## src/rtl/dmem_pkg.sv

```systemverilog
// Shared definitions for the data-memory arbiter: FSM encoding, memory
// geometry and requester identifiers.
package dmem_pkg;

    typedef enum logic [1:0] {
        IDLE   = 2'd0,
        ACCESS = 2'd1,
        RESP   = 2'd2
    } state_e;

    localparam int         MEM_BYTES  = 256;
    localparam logic [2:0] ALIGN_MASK = 3'b111;

    localparam logic REQ_CORE = 1'b0;
    localparam logic REQ_AUX  = 1'b1;

endpackage

```

## src/rtl/dmem_arbiter_rr_arb2.sv

```systemverilog
// Two-input round-robin arbiter. A lone requester always wins; on a tie the
// pointer picks the winner, and each accept hands priority to the loser.
module rr_arb2
    import dmem_pkg::*;
(
    input  logic       clk,
    input  logic       reset_n,
    input  logic [1:0] req,
    input  logic       accept,
    output logic [1:0] gnt,
    output logic       gnt_id
);

    logic rr_ptr;

    // Grant selection: single valid wins, tie resolved by rr_ptr.
    always_comb begin
        gnt_id = rr_ptr;
        if (req == 2'b01)      gnt_id = REQ_CORE;
        else if (req == 2'b10) gnt_id = REQ_AUX;
        gnt = 2'b00;
        if (req != 2'b00) gnt = (gnt_id == REQ_AUX) ? 2'b10 : 2'b01;
    end

    // Pointer moves to the other requester on every accept.
    always_ff @(posedge clk or negedge reset_n) begin
        if (!reset_n)    rr_ptr <= REQ_CORE;
        else if (accept) rr_ptr <= ~gnt_id;
    end

endmodule

```

## src/rtl/dmem_arbiter.sv

```systemverilog
// Arbiter/sequencer in front of the single-port data memory. One transaction
// in flight: IDLE accepts, ACCESS drives the memory for one cycle, RESP shows
// a one-cycle response to the owner. Bad addresses skip ACCESS entirely.
module dmem_arbiter
    import dmem_pkg::*;
#(
    parameter int ADDR_W    = 64,
    parameter int DATA_W    = 64,
    parameter int MEM_BYTES = dmem_pkg::MEM_BYTES
) (
    input  logic              clk,
    input  logic              reset_n,

    input  logic              r0_req_valid,
    output logic              r0_req_ready,
    input  logic              r0_req_write,
    input  logic [ADDR_W-1:0] r0_req_addr,
    input  logic [DATA_W-1:0] r0_req_wdata,
    output logic              r0_rsp_valid,
    output logic [DATA_W-1:0] r0_rsp_rdata,
    output logic              r0_rsp_err,

    input  logic              r1_req_valid,
    output logic              r1_req_ready,
    input  logic              r1_req_write,
    input  logic [ADDR_W-1:0] r1_req_addr,
    input  logic [DATA_W-1:0] r1_req_wdata,
    output logic              r1_rsp_valid,
    output logic [DATA_W-1:0] r1_rsp_rdata,
    output logic              r1_rsp_err,

    output logic [ADDR_W-1:0] mem_addr,
    output logic [DATA_W-1:0] mem_wdata,
    output logic              mem_write,
    output logic              mem_read,
    input  logic [DATA_W-1:0] mem_rdata,

    output logic              busy
);

    // Highest legal word address; the compare spans the full address width,
    // so any stray upper bit makes the access out of range.
    localparam logic [ADDR_W-1:0] LAST_ADDR = ADDR_W'(MEM_BYTES - 8);

    state_e              state, state_nx;
    logic [1:0]          gnt;
    logic                gnt_id;
    logic                accept;
    logic                sel_write, sel_err;
    logic [ADDR_W-1:0]   sel_addr;
    logic [DATA_W-1:0]   sel_wdata;
    logic                lat_write, lat_id;
    logic [1:0]          rsp_valid, rsp_err;
    logic [1:0][DATA_W-1:0] rsp_rdata;

    rr_arb2 u_arb (
        .clk    (clk),
        .reset_n(reset_n),
        .req    ({r1_req_valid, r0_req_valid}),
        .accept (accept),
        .gnt    (gnt),
        .gnt_id (gnt_id)
    );

    // Payload of the granted requester and its address check.
    always_comb begin
        sel_write = (gnt_id == REQ_AUX) ? r1_req_write : r0_req_write;
        sel_addr  = (gnt_id == REQ_AUX) ? r1_req_addr  : r0_req_addr;
        sel_wdata = (gnt_id == REQ_AUX) ? r1_req_wdata : r0_req_wdata;
        sel_err   = ((sel_addr[2:0] & ALIGN_MASK) != 3'b000) || (sel_addr > LAST_ADDR);
    end

    // FSM state register.
    always_ff @(posedge clk or negedge reset_n) begin
        if (!reset_n) state <= IDLE;
        else          state <= state_nx;
    end

    // Next state and handshake: ready only exists in IDLE.
    always_comb begin
        state_nx     = state;
        accept       = 1'b0;
        r0_req_ready = 1'b0;
        r1_req_ready = 1'b0;
        case (state)
            IDLE: begin
                if (gnt != 2'b00) begin
                    accept       = 1'b1;
                    r0_req_ready = gnt[0];
                    r1_req_ready = gnt[1];
                    state_nx     = sel_err ? RESP : ACCESS;
                end
            end
            ACCESS:  state_nx = RESP;
            RESP:    state_nx = IDLE;
            default: state_nx = IDLE;
        endcase
    end

    // Datapath: memory controls live for exactly the ACCESS cycle, response
    // registers for exactly the RESP cycle; everything else falls back to 0.
    always_ff @(posedge clk or negedge reset_n) begin
        if (!reset_n) begin
            mem_addr  <= '0;
            mem_wdata <= '0;
            mem_write <= 1'b0;
            mem_read  <= 1'b0;
            lat_write <= 1'b0;
            lat_id    <= REQ_CORE;
            rsp_valid <= '0;
            rsp_err   <= '0;
            rsp_rdata <= '0;
        end else begin
            mem_write <= 1'b0;
            mem_read  <= 1'b0;
            rsp_valid <= '0;
            rsp_err   <= '0;
            rsp_rdata <= '0;
            case (state)
                IDLE: begin
                    if (accept) begin
                        lat_write <= sel_write;
                        lat_id    <= gnt_id;
                        if (sel_err) begin
                            rsp_valid[gnt_id] <= 1'b1;
                            rsp_err[gnt_id]   <= 1'b1;
                        end else begin
                            mem_addr  <= sel_addr;
                            mem_wdata <= sel_wdata;
                            mem_write <= sel_write;
                            mem_read  <= ~sel_write;
                        end
                    end
                end
                ACCESS: begin
                    rsp_valid[lat_id] <= 1'b1;
                    rsp_rdata[lat_id] <= lat_write ? '0 : mem_rdata;
                end
                default: ;
            endcase
        end
    end

    assign busy         = (state != IDLE);
    assign r0_rsp_valid = rsp_valid[REQ_CORE];
    assign r0_rsp_err   = rsp_err[REQ_CORE];
    assign r0_rsp_rdata = rsp_rdata[REQ_CORE];
    assign r1_rsp_valid = rsp_valid[REQ_AUX];
    assign r1_rsp_err   = rsp_err[REQ_AUX];
    assign r1_rsp_rdata = rsp_rdata[REQ_AUX];

endmodule
```

## config.mk

```make
export PLATFORM = asap7
export DESIGN_NAME = dmem_arbiter
export DESIGN_NICKNAME = d
export VERILOG_FILES = /design/src/rtl/dmem_pkg.sv /design/src/rtl/dmem_arbiter_rr_arb2.sv /design/src/rtl/dmem_arbiter.sv
export SDC_FILE = /design/constraint.sdc
export NUM_CORES = 1
export LEC_CHECK = 0
export BUFFER_PORTS_ARGS = -buffer_cell BUFx2_ASAP7_75t_R
export CORE_AREA = 1.2 1.2 21.4 21.6
export CORNER = BC
export CTS_CLUSTER_SIZE = 12
export DETAILED_ROUTE_END_ITERATION = 6
export DIE_AREA = 0 0 22.6 22.8
export PLACE_DENSITY = 0.83
export SLEW_MARGIN = 0
export SYNTH_ARGS = -nofsm -noshare
export SYNTH_HDL_FRONTEND = slang
export SYNTH_SLANG_ARGS = --single-unit
```

## constraint.sdc

```tcl
# times in ps, capacitances in fF
create_clock -name clk -period 874 [get_ports clk]
set_clock_uncertainty 5 [all_clocks]
set_input_delay 0 -clock clk [delete_from_list [all_inputs] [get_ports clk]]
set_output_delay 0 -clock clk [all_outputs]
set_load 0.5 [all_outputs]
```

Word level (Yosys, flattened, before mapping)
Index checks and enable logic that the tools add are counted.

cells by class
  magnitude comparators = 5
  equality and inequality tests = 4
  mux-type cells = 34
  bitwise logic cells = 4
  reductions and logical operators = 10

operators by type and width
  operator                                                                          number
  64-bit two-way mux                                                                4
  128-bit AND                                                                       1
  128-bit two-way mux                                                               1
  64-bit demux with 1-bit select                                                    1
  64-bit by 8-bit greater-than comparator with 1-bit output, second input constant  1
  1-bit two-way mux                                                                 17
  2-bit two-way mux                                                                 7
  2-bit one-hot mux with 2 select lines                                             2
  2-bit nonzero test                                                                3
  2-bit by 1-bit == test with 1-bit output, second input constant                   2
  1-bit by 2-bit less-than comparator with 1-bit output, second input constant      2
  1-bit inverter                                                                    3
  3-bit AND reduction                                                               1
  3-bit nonzero test                                                                1
  1-bit demux with 1-bit select                                                     2
  2-bit == test, second input constant                                              1
  1-bit greater-or-equal comparator, second input constant                          2
  1-bit logical AND                                                                 2
  2-bit zero test                                                                   1
  2-bit inequality test, second input constant                                      1
  2-bit AND reduction                                                               1
  1-bit logical OR                                                                  1

word-level totals
  bits in registers = 267
  input port bits = 326
  output and inout port bits = 265
  word-level logic and storage cells = 69

Depth between registers and ports, before layout
Gate-level depths: netlist (run 1).

  depth in word-level cells = 10
  mapped depth = 12
  gate-level depth less buffers = 8

Cells and area by module
A second synthesis (run 1) with hierarchy kept.

second synthesis, totals
  cell total of the unflattened synthesis = 1,152
  area, all modules = 168.880 um2

by module, submodules not included
  module        instances  cells an instance  area each (um2)  sequential area each (um2)
  dmem_arbiter  1          1,141              167.641          100.835
  rr_arb2       1          11                 1.239            0.379

Worst setup path before layout (run 1)
Ideal clock, no wire load.

  path kind = register to register
  from = register u_arb.rr_ptr
  to = register mem_wdata[50]
  setup time = 14.7 ps
  arrival time = 287.2 ps
  required time = 854.3 ps
  setup slack = 567.2 ps
  stages on the path, launching flop included = 12
  path buffers = 3
  period minus slack after synthesis = 306.8 ps
  cell sequence = DFFASRHQNx1 INVx2 BUFx2 AO211x2 OA211x2 OR4x1 OR4x1 NOR3x1 AND3x1 BUFx3 BUFx2 OA21x2

between the ends
  word-level cells in the longest chain between the ends = 8
  elaborated cells on any way between the ends = 14
  classes of those cells = order compare: 1; mux: 8; bitwise: 1; reduce/logical: 4

ends and longest elaborated chain
  item                                                                                                               line                        RTL
  start: declaration                                                                                                 dmem_arbiter_rr_arb2.sv:14  logic rr_ptr;
  start signal: assignment                                                                                           dmem_arbiter_rr_arb2.sv:28  else if (accept) rr_ptr <= ~gnt_id;
  1-bit two-way mux *                                                                                                dmem_arbiter_rr_arb2.sv:20  else if (req == 2'b10) gnt_id = REQ_AUX;
  1-bit two-way mux *                                                                                                dmem_arbiter_rr_arb2.sv:19  if (req == 2'b01) gnt_id = REQ_CORE;
  parallel branches: the longest is 6 deep, another holds 64-bit by 8-bit greater-than comparator with 1-bit output  --
  end signal: assignment                                                                                             dmem_arbiter.sv:129         mem_wdata <= sel_wdata;
  end: declaration                                                                                                   dmem_arbiter.sv:33          output logic [DATA_W-1:0] mem_wdata,

Mark *: on every way between the ends.
A chain may end at the register's enable or synchronous reset.

Worst setup path in the final report (run 1)
  from = register u_arb.rr_ptr
  to = register mem_addr[0]

between the ends
  word-level cells in the longest chain between the ends = 8
  elaborated cells on any way between the ends = 13
  classes of those cells = order compare: 1; mux: 7; bitwise: 1; reduce/logical: 4

ends and longest elaborated chain
  item                                                                                                               line                        RTL
  1-bit two-way mux *                                                                                                dmem_arbiter_rr_arb2.sv:20
  1-bit two-way mux *                                                                                                dmem_arbiter_rr_arb2.sv:19
  parallel branches: the longest is 6 deep, another holds 64-bit by 8-bit greater-than comparator with 1-bit output  --
  end signal: assignment                                                                                             dmem_arbiter.sv:128         mem_addr <= sel_addr;
  end: declaration                                                                                                   dmem_arbiter.sv:32          output logic [ADDR_W-1:0] mem_addr,

Marked as above.

==> out/metrics.yaml, run 1 <==
status: "complete, but fails checks"
failed_checks: "slew limit"
clk_latency_ps: 79
place_ws_ps: 336
drc_errors: 0
postCtsSetupRepairBufs: 0
num_io_pins: 591
ys_types: 27
routedWlPerCell_um: 2.65
die_w_um: 22.6
leakagePower_nw: 173
fmax_ghz: 1.84
numPlacedInstances: 2177
finish.instance_area_um2: 310
hpwlAfterDp_um: 3890
crit_required_ps: 939
avgSynthCellArea_um2: 0.146
max-clock-path-buffers: 3
hp-class: "input port to register"
htree_levels: 1
synth_flop_cell: "DFFASRHQNx1"
firstDrtPassIters: 4
tightest_slew_ps: 346
grt_util_all_layers_pct: 14.7
via_per_inst: 6.63
cp.arrival_ps: 608
ir_drop_v: 0.00150
placed_area_um2: 235
grt_pass1_wl_um: 9520
grt_pass1_vias: 16644
maxSlewHeadroom_pct: -7.99
setup_violations: 0
setup_tns_ps: 0
final_hold_viol_count: 0
final_cells: 3142
power_density_mw_per_mm2: 3050
diodes: 0
holdBufCountCts: 449
drv_slew: 50
synthCells: 1246
rsz0062_at_grt: "no"
synth_top_area_share_pct: 55.8
syn_area_um2: 181
synthTopCellsByCount: "267 x DFFASRHQNx1, 264 x INVx1, 131 x AND3x1, 125 x AND2x2, 89 x OR2x2"
cts_tree: "done"
std_cell_rows: 75
initial_core_util_pct: 44.5
synth-seq-area-share_pct: 55.8
final_antenna_net_count: 0
grt_max_degree: 136
core_area_um2: 408
portBuffers: 590
cap_viol_max_count: 0
dieArea_um2: 515
worst-setup-path-type: "register to register"
crit_path_start_kind: "register"
period_share_pct: 62.1
vias: 20816
yosysWarningCount: 1
dieHeight_um: 22.8
clkTransAtPathRegs_ps: 14
endpoint_kind: "register"
wl_um: 8320
cts_resized: 0
root_buffer: "BUFx4"
numCtsBuffers: 29
finalCriticalPeriod_ps: 543
ys_top_cells_by_area: "DFFASRHQNx1 56%, INVx1 6.4%, AND3x1 6.3%"
area_delta_synth_final_pct: 70.6
hold-worst-slack_ps: 0.297
synthArstFlopShare_pct: 100
cts_sinks: 267
post-synth-top-count-cell: "DFFASRHQNx1"
drt-initial-drc-count: 481
drive_gt1_share_pct: 64.0
grt_overflow: 0
setup_slack_ps: 331
final_nets: 3297
synth-seq-cells: 267
synth_top_cell_by_area: "DFFASRHQNx1"
gp_congestion: 0.600
critical_path.max_fanout: 84
==> metal layers <==
metal	global-route usage, %	vias to the layer above	part of all wire (%)	wire [um]
M7	0	-	0	0
M6	0	0	0	0
M5	6.09	8	8.4	695
M4	7.56	564	16	1330
M3	31.1	2666	52	4320
M2	27.2	10510	24	1970
M1	-	7068	-	-
==> critical path, stage by stage, from the launching register on <==
cell and delay (ps):
DFFASRHQNx1 55, INVx2 42, MAJx2 34, BUFx3 29, OR4x1 49, OA21x2 16, OR5x1 36, OR4x2 85
BUFx3 68, AND2x2 34
==> power by group <==
| group | switching, mW | leakage, nW | total [mW] | internal (mW) |
|---|---|---|---|---|
| registers | 0.00221 | 26.6 | 0.256 | 0.254 |
| logic | 0.127 | 139 | 0.272 | 0.145 |
| clock network | 0.174 | 7.21 | 0.416 | 0.242 |
| total | 0.302 | 173 | 0.944 | 0.641 |
==> metrics by stage <==
| stage | util [%] | power [mW] |
|---|---|---|
| 6_report | 75.9 | 0.944 |
| 5_1_grt | 75.9 | 0.962 |
| 4_1_cts | 67.6 | 0.868 |
| 3_5_place_dp | 57.5 | 0.437 |
| 3_3_place_gp | 57.5 | 0.435 |
| 2_1_floorplan | - | 0.388 |
==> cell usage in the layout (no fill, tap or decap), types with 5 or more instances in the layout <==
master       netlist  layout
AND2x2           125     125
BUFx3             11       7
BUFx8              0      37
OR2x2             89      89
BUFx2             62    1507
OR3x1             31      31
OR4x1             21      20
OA211x2           21      21
AO211x2           24      24
AND2x4            10      10
AO22x1             5       5
DFFASRHQNx1      267     267
AO21x1            79      79
OA21x2            75      75
AND3x1           131     131
INVx1            264     264
TIEHIx1            1     267
BUFx12             0       5
==> state kept, by name, indices dropped and copies added (netlist names), 2 cells and up <==
signal        flops
r1_rsp_rdata     64
rsp_valid         2
state             2
mem_wdata        64
rsp_err           2
r0_rsp_rdata     64
mem_addr         64
==> logic make-up (layout without fill, tap and decap cells) <==
| group | count (synthesis) | count (layout) | synth area share [%] |
|---|---|---|---|
| other | 1 | 267 | 0.0241 |
| buffers and inverters | 351 | 1831 | 10.2 |
| AOI/OAI and AO/OA | 205 | 205 | 12.9 |
| adders and majority gates | 2 | 2 | 0.145 |
| and+or+nand+nor | 420 | 420 | 20.9 |
| DFF | 267 | 267 | 55.8 |
==> worst paths after layout <==
kind                       cells past startpoint  slack, ps         start          endpoint
max                                            9        331  u_arb.rr_ptr       mem_addr[0]
min                                            6        0.3  r0_req_valid            lat_id
max reg2reg                                    9        331  u_arb.rr_ptr       mem_addr[0]
min reg2reg                                    1         39        lat_id            lat_id
max in group asynchronous                      7        753       reset_n      mem_addr[61]
min in group asynchronous                      7          5       reset_n  r0_rsp_rdata[61]
==> layout make-up <==
| cell class | count | area (um2) |
|---|---|---|
| clock buffers | 50 | 8.21 |
| clock inverters | 2 | 0.146 |
| fillers | 1350 | 98.3 |
| inverters | 267 | 11.7 |
| multi-input cells | 627 | 61.6 |
| flip-flops and latches | 267 | 101 |
| well taps | 150 | 4.37 |
| tie cells | 267 | 11.7 |
| repair buffers | 1512 | 111 |
Note: power is estimated with default switching activity, not from simulation.
==> run 2, diff against run 1 <==
Clock period 874 ps to 560 ps, I/O delays scaled along.
==> run 2 against run 1 <==
Net effect:
- the run now ends clean
- clock power grew 55%
- combinational power grew 54%
- flip-flop and latch count is the same
- wire length grew 1.1%
- power grew 56%
- cell count grew 0.38%
- die area is the same
- non-clock buffer count grew 11
- critical path depth grew 2
- critical path type unchanged
==> out/metrics.yaml, run 2 (synthesized netlist as in run 1, its figures left out) <==
status: "finished clean"
portBuffers: 590
cp_cell_sequence: "INVx2, MAJx2, OR5x1, OA21x2, OR5x1, OR4x2, BUFx3, OR2x2, BUFx2, OA21x2, BUFx2"
postCtsSetupRepairBufs: 0
setup_violations: 0
grt_util_all_layers_pct: 14.6
setup_tns_ps: 0
worst_path_largest_cell_delay_ps: 65
whs_path_depth: 8
cap_viol_max_count: 0
wl_m2_um: 1960
multi_input_area_um2: 61.6
cts_sinks: 267
area_delta_synth_final_pct: 71.2
grt_overflow: 0
vias: 21024
grt_pass1_wl_um: 9520
finalCriticalPeriod_ps: 448
ir_drop_v: 0.00222
htree_levels: 1
final_hold_viol_count: 0
finish.instance_area_um2: 311
maxSlewHeadroom_pct: 25.4
initial_core_util_pct: 44.5
hp-class: "input port to register"
drv_slew: 0
final_antenna_net_count: 0
cp.arrival_ps: 513
mostFrequentLayoutCells: "1518 x BUFx2, 267 x DFFASRHQNx1, 267 x TIEHIx1"
p_clk_share_pct: 43.8
cts_tree: "done"
rsz0062_at_grt: "no"
crit_required_ps: 625
switching_share_pct: 32.5
placed_area_um2: 235
std_cell_rows: 75
num_io_pins: 591
drive_gt1_share_pct: 64.1
slowest_stage: "OR4x2"
endpoint_kind: "register"
hold-worst-slack_ps: 1.72
drc_errors: 0
dieHeight_um: 22.8
fill_cells: 1342
routedWlPerCell_um: 2.67
drt-initial-drc-count: 671
wl_m3_um: 4330
power_density_mw_per_mm2: 4730
dieArea_um2: 515
firstDrtPassIters: 4
diodes: 0
crit_path_start_kind: "register"
r2r_cells: 11
final_common_cell: "BUFx2"
worst-setup-path-type: "register to register"
period_share_pct: 80.0
cts_resized: 0
core_area_um2: 408
clkTransAtPathRegs_ps: 13
fmax_ghz: 2.23
critical_path.max_fanout: 38
power_frac_comb_pct: 28.6
p_switching_mw: 0.478
grt_pass1_vias: 16729
pwr-share-seq_pct: 27.6
grt_max_degree: 126
gp_congestion: 0.596
clk_latency_ps: 77
holdBufCountCts: 448
leakagePower_nw: 174
wl_um: 8410
max-clock-path-buffers: 3
hpwlAfterDp_um: 3930
final_nets: 3308
die_w_um: 22.6
root_buffer: "BUFx4"
wl_m4_um: 1360
numCtsBuffers: 29
tightest_slew_ps: 239
p_total_mw: 1.47
ff_latch_area_um2: 101
p_int_mw: 0.992
via_per_inst: 6.67
-- run 2: cell types whose count changed in the layout (fill, tap and decap cells not counted), sizes merged --
cell / delta
BUF: +12
-- run 2: final cells by class --
| cell class | count | area share (%) |
|---|---|---|
| clock inverters | 2 | 0.0516 |
| flip-flops and latches | 267 | 32.6 |
| tie cells | 267 | 3.76 |
| multi-input cells | 627 | 19.8 |
| repair buffers | 1523 | 36.0 |
| clock buffers | 51 | 2.61 |
| inverters | 267 | 3.78 |
| well taps | 150 | 1.41 |
-- run 2: final timing paths --
check | startpoint | slack (ps) | to
max | u_arb.rr_ptr | 112 | mem_wdata[1]
min in group asynchronous | reset_n | 3 | lat_id
max in group asynchronous | reset_n | 449 | mem_addr[30]
max reg2reg | u_arb.rr_ptr | 112 | mem_wdata[1]
min reg2reg | lat_id | 38 | lat_id
min | r1_req_write | 2 | mem_read
-- run 2: power by group through the flow --
stage                     Clock [mW]  Sequential [mW]  Combinational (mW)
after floorplan                    0            0.410               0.196
after global placement             0            0.415               0.262
after detailed placement           0            0.415               0.265
after CTS                      0.622            0.406               0.317
after global routing           0.661            0.405               0.429
final                          0.644            0.406               0.420
-- run 2: critical path: cells and delay by family (launching register included) --
family	cells	cell delay, ps
compound gates	2	26
fa+ha+maj	1	50
buf+inv	4	121
flops	1	55
simple gates	4	167
-- run 2: per-stage QoR --
stage / instances / util (%) / setup WS (ps)
final: 3154 / 76.2 / 112
after global routing: 3154 / 76.2 / 108
after CTS: 2680 / 67.6 / 148
after detailed placement: 2179 / 57.6 / 154
after global placement: 2179 / 57.6 / 160
after floorplan: 1512 / - / 253
-- run 2: metal layers --
layer	part of all wire [%]	GRT usage, %
M6	0.071	0.0483
M2	23	27.2
M5	9.0	6.19
M4	16	6.76
M3	52	31.3
M7	0	0
==> run 3, diff against run 2 <==
Settings changed: PLACE_DENSITY 0.83 to 0.86.
Clock period 560 ps to 370 ps, I/O delays scaled along.
==> run 3 against run 2 <==
Net effect:
- core utilization is 0.89 points higher
- wire length is 7.8% higher
- sequential power is 50% higher
- first-iteration DRC count is 5.5% lower
- maximum frequency is 23% higher
- critical path depth is 1 lower
- clock power is 61% higher
- worst hold slack better by 0.78 ps
- largest power group unchanged
- highest routed layer is now M7
==> out/metrics.yaml, run 3 (synthesized netlist as in run 1, its figures left out) <==
via_per_inst: 6.88
clkTransAtPathRegs_ps: 15
maxSlewHeadroom_pct: 24.1
cp_cell_sequence: "INVx2, BUFx3, AO211x2, OA211x2, OR4x1, OR4x1, NOR3x1, AND3x1, BUFx24, OA21x2"
status: "finished clean"
ir_drop_v: 0.00479
final_common_cell: "BUFx2"
drv_slew: 0
finish.instance_area_um2: 314
final_antenna_net_count: 0
grt_overflow: 0
grt_pass1_wl_um: 9780
cap_viol_max_count: 0
hold-worst-slack_ps: 2.50
mostFrequentLayoutCells: "1539 x BUFx2, 267 x DFFASRHQNx1, 267 x TIEHIx1"
wl_um: 9060
slowest_stage: "DFFASRHQNx1"
core_area_um2: 408
area_delta_synth_final_pct: 73.2
ff_latch_area_um2: 101
hp-class: "input port to register"
timing.hold.worst.start: "mem_rdata[26]"
tightest_slew_ps: 243
final_cells: 3192
r2r_cells: 10
critPathMostFrequentCell: "OR4x1"
crit_required_ps: 425
final_nets: 3344
std_cell_rows: 75
drc_errors: 0
dieHeight_um: 22.8
vias: 21948
dieArea_um2: 515
leakagePower_nw: 175
crit_start: "u_arb.rr_ptr"
rr_endpoint: "mem_wdata[23]"
fmax_ghz: 2.74
period_share_pct: 98.7
placed_area_um2: 236
setup_violations: 0
p_total_mw: 2.34
numPlacedInstances: 2187
drt-initial-drc-count: 634
r2r_slack_ps: 5
numCtsBuffers: 30
power_density_mw_per_mm2: 7460
worst_path_largest_cell_delay_ps: 55
grt_max_degree: 82
firstDrtPassIters: 5
endpoint_kind: "register"
cp.arrival_ps: 420
grt_pass1_vias: 16808
routedWlPerCell_um: 2.84
final_hold_viol_count: 0
max-clock-path-buffers: 3
htree_levels: 1
root_buffer: "BUFx4"
critical_path.max_fanout: 69
finalCriticalPeriod_ps: 365
cts_sinks: 267
die_w_um: 22.6
rsz0062_at_grt: "no"
cp-endpoint: "mem_wdata[23]"
portBuffers: 590
gp_congestion: 0.602
diodes: 0
crit_path_start_kind: "register"
num_io_pins: 591
drive_gt1_share_pct: 64.6
worstReg2RegStart: "u_arb.rr_ptr"
initial_core_util_pct: 44.5
multi_input_area_um2: 61.7
grt_util_all_layers_pct: 15.1
clk_latency_ps: 79
setup_tns_ps: 0
hpwlAfterDp_um: 3990
cts_tree: "done"
fill_cells: 1239
worst-setup-path-type: "register to register"
[run 3: cell count changes in the layout (fill, tap and decap cells not counted), sizes merged]
cell,before,now
BUF,1574,1610
INV,269,270
MAJ,2,3
[run 3: report_power, final]
part,switching [mW],internal [mW]
clock,0.427,0.613
combinational,0.319,0.374
sequential,0.0114,0.600
[run 3: what timing repair did]
| action | 4_1_cts | 5_1_grt |
|---|---|---|
| setup buffers | 0 | 3 |
| hold buffers | 453 | 492 |
| setup endpoints to repair | 0 | 61 |
| resized for setup | 0 | 1 |
| endpoints found under the hold margin | 450 | 210 |
[run 3: worst max-delay path: cells and delay by family, from the launching register on]
family,cells,cell delay (ps)
flops,1,55
buf+inv,3,61
simple gates,4,104
compound gates,3,77
[run 3: how the worst min path moves through the flow]
stage / slack [ps] / cells past startpoint / end
after detailed placement: 8 / 2 / r0_rsp_rdata[50]
after global placement: 7 / 2 / r1_rsp_rdata[50]
after floorplan: -22 / 0 / lat_id
after global routing: -0.1 / 8 / r0_rsp_rdata[26]
final: 3 / 8 / r0_rsp_rdata[26]
after CTS: -73 / 2 / r1_rsp_rdata[31]
[run 3: area by class of cell]
class / count / share of cell area, %
inverters: 267 / 3.73
clock buffers: 53 / 2.79
clock inverters: 3 / 0.0789
well taps: 150 / 1.39
tie cells: 267 / 3.72
flip-flops and latches: 267 / 32.2
repair buffers: 1557 / 36.4
multi-input cells: 628 / 19.6
[run 3: routing by layer]
metal	track usage, %	up-vias	wire length, um
M4	7.59	729	1530
M5	6.24	16	858
M2	27.9	10937	2020
M3	32.4	3095	4640
M1	-	7167	-
M6	0	4	7
M7	0	-	5
[run 3: per-stage QoR]
step / utilization (%) / setup slack, ps
after floorplan: - / 63.2
after global placement: 57.8 / 28.6
after detailed placement: 57.8 / 22.4
after CTS: 68.2 / 13.8
after global routing: 77.1 / 4.07
final: 77.1 / 4.84
